**src/rtl/serial_alu_ctrl.sv**
```systemverilog
// rtl/serial_alu_ctrl.sv - bit-serial sequencer driving an external 1-bit ALU slice, LSB first
// Optional zero flag output enabled by defining ALU_ZERO_FLAG_EN.
module serial_alu_ctrl #(
    parameter int WIDTH = 8
) (
    input  logic             clk,
    input  logic             rst,
    input  logic             start,
    input  logic [1:0]       op,
    input  logic [WIDTH-1:0] a,
    input  logic [WIDTH-1:0] b,
    input  logic             cin_init,
    output logic             busy,
    output logic             done,
    output logic [WIDTH-1:0] result,
    output logic             cout,
    output logic             slice_f1,
    output logic             slice_f0,
    output logic             slice_a,
    output logic             slice_b,
    output logic             slice_cin,
    input  logic             slice_f,
    input  logic             slice_cout
`ifdef ALU_ZERO_FLAG_EN
    ,
    output logic             zero
`endif
);

    localparam int CW = $clog2(WIDTH);

    localparam logic [1:0] IDLE = 2'd0;
    localparam logic [1:0] RUN  = 2'd1;
    localparam logic [1:0] DONE = 2'd2;

    logic [1:0]       state;
    logic [WIDTH-1:0] a_sh;
    logic [WIDTH-1:0] b_sh;
    logic             carry;
    logic [1:0]       op_r;
    logic [CW-1:0]    cnt;
    logic             last_bit;
    logic             accept;

    assign last_bit = (cnt == CW'(WIDTH - 1));
    assign accept   = start && (state != RUN);

    assign busy      = (state == RUN);
    assign done      = (state == DONE);
    assign slice_f1  = op_r[1];
    assign slice_f0  = op_r[0];
    assign slice_a   = busy & a_sh[0];
    assign slice_b   = busy & b_sh[0];
    assign slice_cin = busy & carry;

    always_ff @(posedge clk or posedge rst) begin
        if (rst) begin
            state  <= IDLE;
            a_sh   <= '0;
            b_sh   <= '0;
            carry  <= 1'b0;
            op_r   <= 2'b00;
            cnt    <= '0;
            result <= '0;
            cout   <= 1'b0;
        end else if (state == RUN) begin
            result <= {slice_f, result[WIDTH-1:1]};
            carry  <= slice_cout;
            a_sh   <= a_sh >> 1;
            b_sh   <= b_sh >> 1;
            cnt    <= cnt + CW'(1);
            if (last_bit) begin
                cout  <= slice_cout;
                state <= DONE;
            end
        end else if (accept) begin
            a_sh   <= a;
            b_sh   <= b;
            carry  <= cin_init;
            op_r   <= op;
            cnt    <= '0;
            result <= '0;
            state  <= RUN;
        end else begin
            state <= IDLE;
        end
    end

`ifdef ALU_ZERO_FLAG_EN
    // Sticky OR of captured bits avoids a wide compare on the final word.
    logic any_one;

    always_ff @(posedge clk or posedge rst) begin
        if (rst) begin
            any_one <= 1'b0;
            zero    <= 1'b0;
        end else if (state == RUN) begin
            any_one <= any_one | slice_f;
            if (last_bit) begin
                zero <= ~(any_one | slice_f);
            end
        end else if (accept) begin
            any_one <= 1'b0;
            zero    <= 1'b0;
        end
    end
`endif

endmodule
```
**config.mk**
```make
export PLATFORM = asap7
export DESIGN_NAME = serial_alu_ctrl
export DESIGN_NICKNAME = d
export VERILOG_FILES = /design/src/rtl/serial_alu_ctrl.sv
export SDC_FILE = /design/constraint.sdc
export NUM_CORES = 1
export LEC_CHECK = 0
export BUFFER_PORTS_ARGS = -buffer_cell BUFx2_ASAP7_75t_R
export CAP_MARGIN = 20
export CELL_PAD_IN_SITES_DETAIL_PLACEMENT = 1
export CELL_PAD_IN_SITES_GLOBAL_PLACEMENT = 2
export CORE_UTILIZATION = 33
export CORNER = TC
export CTS_CLUSTER_SIZE = 14
export DETAILED_ROUTE_END_ITERATION = 8
export PLACE_DENSITY_LB_ADDON = 0.1
export SLEW_MARGIN = 20
export SYNTH_ARGS = -nofsm -noshare
export SYNTH_HDL_FRONTEND = slang
export SYNTH_SLANG_ARGS = --single-unit
export TNS_END_PERCENT = 20
```
**constraint.sdc**
```tcl
# times in ps, capacitances in fF
create_clock -name clk -period 201 [get_ports clk]
set_clock_uncertainty 15 [all_clocks]
set_input_delay 30.15 -clock clk [delete_from_list [all_inputs] [get_ports clk]]
set_output_delay 30.15 -clock clk [all_outputs]
set_load 3 [all_outputs]
```
After elaboration in Yosys (flattened, before gate mapping)
Cells that the tools add are included.
{"block": "classes", "addsub": 1, "eq_ne": 5, "mux": 13, "n_bitwise": 4, "n_reduce_logical": 4}
{"op": "8-bit two-way mux", "n": 6}
{"op": "3-bit two-way mux", "n": 2}
{"op": "2-bit two-way mux", "n": 2}
{"op": "2-bit by 1-bit inequality test with 1-bit output, second input constant", "n": 2}
{"op": "2-bit AND reduction", "n": 2}
{"op": "3-bit by 1-bit adder with 3-bit output, second input constant", "n": 1}
{"op": "1-bit bitwise AND", "n": 3}
{"op": "3-bit equality test, second input constant", "n": 1}
{"op": "1-bit two-way mux", "n": 3}
{"op": "2-bit by 1-bit equality test with 1-bit output, second input constant", "n": 1}
{"op": "2-bit equality test, second input constant", "n": 1}
{"op": "2-bit nonzero test", "n": 1}
{"op": "1-bit logical AND", "n": 1}
{"op": "1-bit inverter", "n": 1}
{"block": "totals", "ff_bits": 33, "output_inout_bits": 16, "wordCells": 35}

Depth between registers and ports, before layout
Gate-level depths: netlist of the first run.
{"block": "depth", "depth_word": 4, "ltp_mapped": 6}

Worst setup path after synthesis of the first run
OpenSTA, ideal clock, no wires.
{"block": "synth_timing", "path_type": "reg-to-reg", "start": "register state[1]", "end": "register result[4]", "setup_ps": 28.0, "arrival_time_ps": 186.1, "required_ps": 158.0, "path_slack_ps": -28.1, "path_stages_with_launch": 6, "n_path_buf": 1, "period_less_slack_ps": 229.1, "cell_sequence": "DFFASRHQNx1 > NAND2x2 > INVx6 > BUFx12f > OR3x1 > OAI21x1"}
{"block": "synth_between", "elab_chain_cells": 3, "elab_cells_between_ends": 5, "classes_between": "eq/ne (2); mux (1); reduce/logical (2)"}
{"element": "start: declaration", "line_no": "36", "rtl": "logic [1:0] state;"}
{"element": "start signal: assignment", "line_no": "58", "rtl": "state <= IDLE;"}
{"element": "start signal: assignment", "line_no": "74", "rtl": "state <= DONE;"}
{"element": "start signal: assignment", "line_no": "83", "rtl": "state <= RUN;"}
{"element": "2-bit by 1-bit inequality test with 1-bit output", "line_no": "46", "rtl": "assign accept = start && (state != RUN);"}
{"element": "1-bit logical AND", "line_no": "46"}
{"element": "2-bit nonzero test (no line)"}
{"element": "end signal: assignment", "line_no": "67", "rtl": "result <= {slice_f, result[WIDTH-1:1]};"}
{"element": "end: declaration", "line_no": "15", "rtl": "output logic [WIDTH-1:0] result,"}
Several ways; a longest one is shown, not always the timed one.
A chain may end at the register's enable or synchronous reset.

Worst setup path in the final report of the first run
{"block": "layout_timing", "start": "register state[0]", "end": "output port slice_b"}
{"block": "layout_between", "elab_chain_cells": 2}
{"element": "2-bit by 1-bit equality test with 1-bit output", "line_no": "48", "rtl": "assign busy = (state == RUN);"}
{"element": "1-bit bitwise AND", "line_no": "53", "rtl": "assign slice_b = busy & b_sh[0];"}
{"element": "end: declaration", "line_no": "20", "rtl": "output logic slice_b,"}
No other way between the ends.

==> results by group, run 1 <==
Power
  – Leak pwr: 27.15 nW
  – Pwr Total: 0.001188 W
  – Pwr per Cell Area: 33860 nW/um^2
  – VDD IR max: 0.006146 V

Setup path
  – CP delay by family, top: flip-flops
  – Max stage delay on crit path: 74 ps
  – Critical path's slowest cell: DFFASRHQNx1
  – Critical path class: reg2out
  – R2R cell count: 7
  – Worst path bufs/invs: 3
  – Critical path launch point type: flip-flop
  – Worst-path cell chain: INVx4 > NAND2x2 > BUFx6f > NOR2x1 > BUFx3
  – Arr. time, crit path: 222 ps
  – Worst R2R End: b_sh[0]
  – Crit-path max FO: 4
  – CP required: 156 ps
  – Worst setup EP type: output pin
  – Reg-to-Reg Start: state[0]
  – Flop2flop setup slack: -57 ps

Timing
  – Post-layout minimum cycle time: 267.1 ps
  – RSZ-0062 raised after global routing: yes
  – Maximum clock rate: 3744 MHz
  – Setup violations, final: 46
  – Rel. slew slack: 0.6740
  – Total count of hold-check failures in the final report: 0
  – Pins Over Slew Limit: 0
  – Setup ws final: -66.08 ps
  – Worst Tran Pin Value: 104.3 ps
  – Final Cycle Share: 1.329

Status
  – Status: complete, but fails checks
  – Failing checks: setup timing

Placed design
  – Placed Area: 30.46 sq um
  – GP Congestion: 0.5030
  – # port buffers: 39
  – Dpl ws: -25.89 ps
  – DP HPWL: 374.2 um

Route
  – 1st-iter DRT viols: 48
  – Detail Route Antenna Nets: 0
  – DRT Pass-1 Iters: 2
  – M3 WL: 272 um
  – Routed len/inst: 1.611 um
  – M4 Routed Length: 42 um
  – Top layer in use: M5
  – Vias per std cell: 5.569
  – DRC Markers: 0
  – Final WL: 535 um
  – Routed length on M2: 194 um
  – Total number of vias: 1849

GRT
  – GRT Util Overall: 0.06175
  – First-pass GRT wire length: 871 um
  – Largest net degree at the start of global routing: 34
  – Vias in the first global route: 1882
  – Gr ovfl total: 0

Clock network
  – Total CTS buffers: 5
  – TritonCTS clock tree: built
  – Clock buffer depth: 2
  – H-tree depth: 2
  – Root Buffer: BUFx2
  – Clock transition at the registers of the reported paths: 31 ps
  – Clock latency on the worst-skew pair: 52 ps
  – CTS Sinks: 33

Cells and area
  – Layout cell share with drive strength beyond 1: 0.4741
  – Antenna cells: 0
  – Area grow syn2layout: 47.40%
  – Finished Cell Area: 35.09 sq um
  – Final net count: 293

Yosys
  – Leading area contributor after synthesis: DFFASRHQNx1
  – Yosys cell types: 20
  – Synth top cells by count: DFFASRHQNx1, NAND2x1, OA211x2, AOI21x1, INVx1
  – Sequential share of the synthesized area: 0.5254
  – Asr flop ratio synth: 1.000
  – Yosys reg bits: 33
  – Syn. warnings: 1
  – Syn Area/Cell: 0.1577 sq um
  – Post-synthesis cell count: 151
  – Top cell type's share of synthesized area: 0.5254
  – Most common cell in the netlist: DFFASRHQNx1
  – Area contributors post-synth: DFFASRHQNx1, OA211x2, AOI21x1
  – Main synth FF type: DFFASRHQNx1
  – Cell area after synthesis: 23.81 sq um

Floorplanning
  – Row Count: 31
  – Area of the die: 110.1 sq um
  – Die Width: 10.49 um
  – Die height: 10.49 um
  – Core area: 70.51 sq um
  – Initial Util: 0.3377
  – I/O pin cnt: 40

Min path
  – Worst Hold Launch: b[1]
  – Hold Path Class: in2reg
  – Hold path depth: 4
  – Hold Path Sink: b_sh[1]

Run
  – Max-cap violations: 0
[sequential cells by signal, indices dropped and copies added, names as in the netlist]
register and flops:
op_r 2, b_sh 8, result 8, cout 1
a_sh 8, state 2, cnt 3, carry 1
[power breakdown]
group          internal, W  total [W]  switching [W]  leakage (nW)
clock network    0.0000488   0.000116      0.0000674         0.725
registers         0.000323   0.000399      0.0000757          5.70
logic             0.000366   0.000673       0.000307          20.7
total             0.000738    0.00119       0.000450          27.1
[tightest hold or removal path: cells and delay by family]
kind	cells	cell delay (ps)
compound gates	2	31
buf+inv	1	15
simple gates	1	10
[cells in the final DEF, fill, tap and decap left out]
cell	instances
NOR2x1	2
OA21x2	5
AO21x1	3
INVx2	1
AOI21x1	16
BUFx12f	3
AND2x4	1
BUFx6f	11
NOR2x2	3
INVx3	1
AO21x2	2
BUFx2	51
INVx1	15
OAI21x1	9
BUFx4f	1
DFFASRHQNx1	33
TIEHIx1	33
BUFx3	28
BUFx8	1
OA211x2	17
NAND2x2	1
NAND2x1	19
AND3x1	2
OR3x1	10
INVx6	1
INVx4	1
[area by class of cell]
cell class                 count  area (sq um)
sequential                    33         12.51
clock inverter                 1       0.07290
timing repair buffer          88         8.238
multi-input combinational     90         9.492
clock buffer                   7        0.6124
tap                           62         1.808
fill                         497         35.41
inverter                      18        0.9185
tie                           33         1.443
[logic make-up after synthesis]
kind of cell	synth area share
buffers and inverters	0.08512
other	0.001837
AO/OA/AOI/OAI	0.2456
flip-flops	0.5254
AND/OR/NAND/NOR	0.1421
[how the worst max path moves through the flow]
stage / slack [ps] / start / depth (start not counted) / to
after floorplan: -26 / state[1] / 5 / result[4]
final: -66 / state[0] / 5 / slice_b
after detailed placement: -26 / state[0] / 5 / a_sh[0]
after global routing: -74 / state[0] / 5 / slice_b
after global placement: -21 / state[0] / 5 / b_sh[1]
after CTS: -66 / state[0] / 5 / slice_b
[what timing repair did]
| action | in CTS | in global routing |
|---|---|---|
| resized for setup | 34 | 10 |
| pin swaps | 6 | 7 |
| endpoints found under the hold margin | 45 | 4 |
| cloned | 0 | 1 |
| endpoints found under the setup margin | 44 | 48 |
| hold buffers | 18 | 4 |
| setup buffers | 6 | 3 |
[per-stage QoR]
step | hold WS (ps) | utilization | std cells | setup TNS [ps]
3_3_place_gp | 39.92 | 0.4320 | 292 | -497.9
6_report | 1.501 | 0.4977 | 332 | -1433
2_1_floorplan | 19.53 | - | 183 | -432.4
3_5_place_dp | 40.55 | 0.4320 | 292 | -572.3
5_1_grt | 0.05658 | 0.4977 | 332 | -1689
4_1_cts | 0.04488 | 0.4822 | 324 | -1200
[routing by layer]
layer / vias to the layer above / GRT usage
M7: - / 0
M3: 91 / 0.1287
M4: 27 / 0.02461
M2: 1023 / 0.1209
M6: 0 / 0
M5: 0 / 0.02715
M1: 708 / -
Power figures use the tool's default switching activity.
==> run 2: changes to the inputs <==
--- a/config.mk
+++ b/config.mk
@@ -5,6 +5,7 @@
 export SDC_FILE = /design/constraint.sdc
 export NUM_CORES = 1
 export LEC_CHECK = 0
+export ABC_AREA = 1
 export BUFFER_PORTS_ARGS = -buffer_cell BUFx2_ASAP7_75t_R
 export CAP_MARGIN = 20
 export CELL_PAD_IN_SITES_DETAIL_PLACEMENT = 1
==> results by group, run 2 <==
Yosys
  – Synth top cells by count: NAND2x1, INVx1, DFFASRHQNx1, NAND3x1, AO22x1
  – Asr flop ratio synth: 1.000
  – Top cell type's share of synthesized area: 0.4853
  – Leading area contributor after synthesis: DFFASRHQNx1
  – Syn. warnings: 1
  – Cell area after synthesis: 25.78 sq um
  – Most common cell in the netlist: NAND2x1
  – Main synth FF type: DFFASRHQNx1
  – Area contributors post-synth: DFFASRHQNx1, NAND2x1, NAND3x1
  – Yosys cell types: 20
  – Syn Area/Cell: 0.1456 sq um
  – Sequential share of the synthesized area: 0.4853
  – Post-synthesis cell count: 177
  – Yosys reg bits: 33

Floorplanning
  – Core area: 76.05 sq um
  – Die Width: 10.84 um
  – Area of the die: 117.5 sq um
  – I/O pin cnt: 40
  – Row Count: 32
  – Initial Util: 0.3390
  – Die height: 10.84 um

Power
  – Combinational share of power: 0.566
  – VDD IR max: 0.005626 V
  – Int Power: 0.0006592 W
  – Seq pwr share: 0.306
  – Pwr per Cell Area: 28220 nW/um^2
  – Net Switching: 0.0004491 W
  – Leak pwr: 28.73 nW
  – Clock share of power: 0.127
  – Net Sw Frac: 0.4052

Cells and area
  – Area of the multi-input gates: 11.46 sq um
  – Commonest cells after routing, fill and taps aside: BUFx2, NAND2x1, DFFASRHQNx1, TIEHIx1, INVx1
  – Top flop regs: a_sh x8, b_sh x8, result x8
  – Filler cells: 554
  – Area grow syn2layout: 52.38%
  – Seq. cell area: 12.51 sq um
  – Layout cell share with drive strength beyond 1: 0.4245
  – Final net count: 341
  – Commonest non-fill, non-tap cell in the layout: BUFx2
  – Antenna cells: 0
  – Finished Core Util: 0.5165

Timing
  – Total count of hold-check failures in the final report: 0
  – Setup ws final: -46.45 ps
  – Maximum clock rate: 4041 MHz
  – RSZ-0062 raised after global routing: yes
  – Rel. slew slack: 0.6845
  – Worst Tran Pin Value: 101.0 ps
  – WHS: 6.719 ps
  – Post-layout minimum cycle time: 247.5 ps
  – Setup violations, final: 39
  – Final Cycle Share: 1.231
  – Pins Over Slew Limit: 0
  – Setup TNS: -1292 ps

Route
  – M3 WL: 256 um
  – M4 Routed Length: 24 um
  – Vias per std cell: 4.976
  – DRC Markers: 0
  – DRT Pass-1 Iters: 2
  – Detail Route Antenna Nets: 0
  – 1st-iter DRT viols: 23
  – Routed length on M2: 233 um
  – Final WL: 535 um
  – Total number of vias: 1901
  – Routed len/inst: 1.401 um

GRT
  – GRT busiest layer: M2
  – GRT Util Overall: 0.05903
  – First-pass GRT wire length: 901 um
  – Global-route M2 utilization: 0.1335
  – Largest net degree at the start of global routing: 34
  – Gr ovfl total: 0
  – Vias in the first global route: 2014
  – Grt M3 use: 0.1160
  – GR M4 Demand/Resource: 0.01805

Run
  – Max-cap violations: 0

Setup path
  – Crit-path max FO: 4
  – Arr. time, crit path: 202 ps
  – CP required: 156 ps
  – Worst setup EP type: output pin
  – Critical path class: reg2out
  – Flop2flop setup slack: -40 ps
  – Critical path launch point type: flip-flop

Clock network
  – Root Buffer: BUFx2
  – H-tree depth: 2
  – Clock transition at the registers of the reported paths: 34 ps
  – TritonCTS clock tree: built
  – Total CTS buffers: 5
  – CTS Sinks: 33
  – Clock buffer depth: 2
  – Clock latency on the worst-skew pair: 52 ps

Placed design
  – DP HPWL: 354.9 um
  – # port buffers: 39
  – Dpl ws: -11.17 ps
  – GP Congestion: 0.4922

Status
  – Failing checks: setup timing
  – Status: complete, but fails checks

Min path
  – Hold Path Class: in2reg
-- run 2: cell types whose count changed after synthesis, moves of 4 or more --
| cell | delta |
|---|---|
| NAND2x1 | +31 |
| INVx1 | +19 |
| OA211x2 | -17 |
| NAND3x1 | +14 |
| AOI21x1 | -12 |
| OR3x1 | -10 |
| AO22x1 | +8 |
| AO21x1 | -4 |
| OA21x2 | -4 |
-- run 2: layout make-up --
class | instances | share of cell area
Sequential cell | 33 | 0.3185
Clock buffer | 7 | 0.01967
Inverter | 37 | 0.04417
Tap cell | 64 | 0.04751
Multi-Input combinational cell | 99 | 0.2918
Timing Repair Buffer | 108 | 0.2394
Clock inverter | 1 | 0.002227
Tie cell | 33 | 0.03675
-- run 2: final timing paths --
path / startpoint / endpoint / cells past startpoint
setup / recovery: state[1] / busy / 5
hold / removal: a[7] / a_sh[7] / 5
hold reg to reg: op_r[1] / op_r[1] / 1
max in group asynchronous: rst / a_sh[6] / 4
setup reg to reg: state[1] / a_sh[4] / 6
min in group asynchronous: rst / op_r[1] / 4
-- run 2: logic make-up (layout without fill, tap and decap cells) --
kind of cell,after synthesis,after routing,synth area share
other,1,33,0.001697
AOI/OAI and AO/OA,23,23,0.1103
and+or+nand+nor,74,74,0.2992
buffers and inverters,44,153,0.09106
xor gates and xnor gates,2,2,0.01244
DFF,33,33,0.4853
-- run 2: worst max-delay path: stages, from the launching register on --
cell and delay, ps:
DFFASRHQNx1 67, BUFx6f 26, INVx4 9, NOR2x2 10, BUFx6f 19, BUFx6f 17
-- run 2: metrics by stage --
step / instances / power [W] / cell area [sq um]
finish: 382 / 0.001108 / 39.28
global route: 382 / 0.001158 / 39.28
CTS: 380 / 0.001095 / 38.56
detailed placement: 322 / 0.0008671 / 32.94
global placement: 322 / 0.0008651 / 32.94
floorplan: 209 / 0.0007335 / 27.25
-- run 2: metal layers --
layer / vias to the layer above / part of all wire
M1: 783 / -
M2: 1035 / 0.44
M3: 58 / 0.48
M4: 25 / 0.045
M5: 0 / 0.037
M6: 0 / 0
M7: - / 0
-- run 2: power by group through the flow --
stage	Combinational (W)	Clock (W)	Sequential, W
3_3_place_gp	0.000521	0	0.000344
5_1_grt	0.000662	0.000151	0.000345
6_report	0.000628	0.000141	0.000340
2_1_floorplan	0.000386	0	0.000348
3_5_place_dp	0.000522	0	0.000345
4_1_cts	0.000611	0.000144	0.000340
-- run 2: timing repair --
action                                 4_1_cts  5_1_grt
gates resized for setup                     33       12
gates cloned                                 1        0
pin swaps                                    3        2
hold buffers                                42        0
endpoints found under the hold margin       54        0
setup buffers                                7        2
setup endpoints to repair                   41       49
==> run 3: changes to the inputs <==
--- a/config.mk
+++ b/config.mk
@@ -5,15 +5,15 @@
 export SDC_FILE = /design/constraint.sdc
 export NUM_CORES = 1
 export LEC_CHECK = 0
-export ABC_AREA = 1
-export BUFFER_PORTS_ARGS = -buffer_cell BUFx2_ASAP7_75t_R
+export ABC_AREA = 0
 export CAP_MARGIN = 20
 export CELL_PAD_IN_SITES_DETAIL_PLACEMENT = 1
 export CELL_PAD_IN_SITES_GLOBAL_PLACEMENT = 2
-export CORE_UTILIZATION = 33
+export CORE_UTILIZATION = 35
 export CORNER = TC
 export CTS_CLUSTER_SIZE = 14
 export DETAILED_ROUTE_END_ITERATION = 8
+export DONT_BUFFER_PORTS = 1
 export PLACE_DENSITY_LB_ADDON = 0.1
 export SLEW_MARGIN = 20
 export SYNTH_ARGS = -nofsm -noshare
==> results by group, run 3 (synthesized netlist as in run 1, its figures left out) <==
Setup path
  – Crit-path max FO: 4
  – Arr. time, crit path: 214 ps
  – Worst setup EP type: output pin
  – Reg-to-Reg Start: state[0]
  – Critical Path End: slice_a
  – R2R cell count: 7
  – Flop2flop setup slack: -51 ps
  – Worst R2R End: b_sh[0]
  – CP required: 156 ps
  – CP Launch Point: state[0]
  – Critical path class: reg2out
  – Critical path launch point type: flip-flop

Cells and area
  – Finished Cell Area: 34.10 sq um
  – Filler cells: 463
  – Final net count: 283
  – Commonest cells after routing, fill and taps aside: BUFx2, DFFASRHQNx1, TIEHIx1
  – Area grow syn2layout: 43.23%
  – Seq. cell area: 12.51 sq um
  – Commonest non-fill, non-tap cell in the layout: BUFx2
  – Area of the multi-input gates: 9.492 sq um
  – Top flop regs: a_sh x8, b_sh x8, result x8
  – Antenna cells: 0
  – Layout cell share with drive strength beyond 1: 0.4769

Timing
  – Pins Over Slew Limit: 0
  – Final Cycle Share: 1.287
  – Post-layout minimum cycle time: 258.8 ps
  – Setup violations, final: 39
  – Rel. slew slack: 0.4607
  – Worst Tran Pin Value: 172.6 ps
  – Total count of hold-check failures in the final report: 0
  – Setup ws final: -57.77 ps
  – Maximum clock rate: 3864 MHz
  – RSZ-0062 raised after global routing: yes
  – WHS: 0.8322 ps

GRT
  – Global-route M2 utilization: 0.1446
  – GRT busiest layer: M2
  – Gr ovfl total: 0
  – Largest net degree at the start of global routing: 41
  – First-pass GRT wire length: 872 um
  – GRT Util Overall: 0.06725
  – Grt M3 use: 0.1330
  – GR M4 Demand/Resource: 0.02845
  – Vias in the first global route: 1876

Placed design
  – Placed Area: 27.47 sq um
  – DP HPWL: 338 um
  – GP Congestion: 0.5148
  – # port buffers: 0
  – Dpl ws: -19.10 ps

Status
  – Failing checks: setup timing
  – Status: complete, but fails checks

Floorplanning
  – Row Count: 30
  – Core area: 66.48 sq um
  – Die Width: 10.25 um
  – I/O pin cnt: 40
  – Die height: 10.25 um
  – Area of the die: 105.0 sq um
  – Initial Util: 0.3581

Route
  – DRC Markers: 0
  – Routed len/inst: 1.644 um
  – Total number of vias: 1834
  – Final WL: 526 um
  – Vias per std cell: 5.731
  – Detail Route Antenna Nets: 0
  – DRT Pass-1 Iters: 4
  – 1st-iter DRT viols: 26

Power
  – Pwr per Cell Area: 34090 nW/um^2
  – Leak pwr: 26.04 nW
  – VDD IR max: 0.006689 V

Clock network
  – CTS Sinks: 33
  – H-tree depth: 2
  – Clock buffer depth: 2
  – TritonCTS clock tree: built
  – Root Buffer: BUFx2
  – Clock transition at the registers of the reported paths: 33 ps
  – Clock latency on the worst-skew pair: 52 ps
  – Total CTS buffers: 5

Min path
  – Hold Path Class: in2reg

Run
  – Max-cap violations: 0
-- run 3: cell types whose count changed in the layout (fill, tap and decap cells not counted), sizes merged, moves of 8 or more --
cell   before  now
NAND2      50   20
OR3         0   10
INV        38   19
AO22        8    0
NAND3      14    0
BUF       115   85
AOI21       4   16
OA211       0   17
-- run 3: how the worst min path moves through the flow --
stage	from	endpoint	depth (start not counted)
finish	a[3]	a_sh[3]	4
global route	a[3]	a_sh[3]	4
CTS	a[2]	a_sh[2]	4
detailed placement	slice_cout	carry	2
global placement	slice_cout	carry	2
floorplan	slice_cout	carry	2
-- run 3: critical path, cell delays in order, from the launching register on --
cell         delay, ps
DFFASRHQNx1         77
INVx4               15
NAND2x2             15
BUFx6f              24
BUFx6f              18
NOR2x2              12
-- run 3: final cells by class --
type / instances / share of cell area
tap: 60 / 0.05130
inverter: 18 / 0.02950
timing repair buffer: 78 / 0.2116
sequential: 33 / 0.3668
clock inverter: 1 / 0.002138
tie: 33 / 0.04233
clock buffer: 7 / 0.01796
multi-input combinational: 90 / 0.2783
-- run 3: stage by stage --
stage / TNS, ps / cells / power (W) / util
2_1_floorplan: -432.4 / 183 / 0.0008184 / -
3_3_place_gp: -340.8 / 250 / 0.0008700 / 0.4132
3_5_place_dp: -406.6 / 250 / 0.0008795 / 0.4132
4_1_cts: -1073 / 313 / 0.001125 / 0.5004
5_1_grt: -1559 / 320 / 0.001205 / 0.5129
6_report: -1310 / 320 / 0.001163 / 0.5129
-- run 3: power breakdown --
group	internal, W	switching [W]
logic	0.000342	0.000305
clock network	0.0000488	0.0000666
registers	0.000323	0.0000773
-- run 3: routing by layer --
layer	routed length, um	vias up
M3	256	87
M5	21	0
M1	-	688
M4	38	25
M2	210	1034
M7	0	-
M6	0	0
-- run 3: what timing repair did --
action                     in CTS  in global routing
gates resized for setup        19                  9
hold endpoints to repair       65                  2
setup buffers                   9                  5
hold buffers                   45                  2
cloned                          2                  0
setup endpoints to repair      36                 45
pin swaps                       6                  7
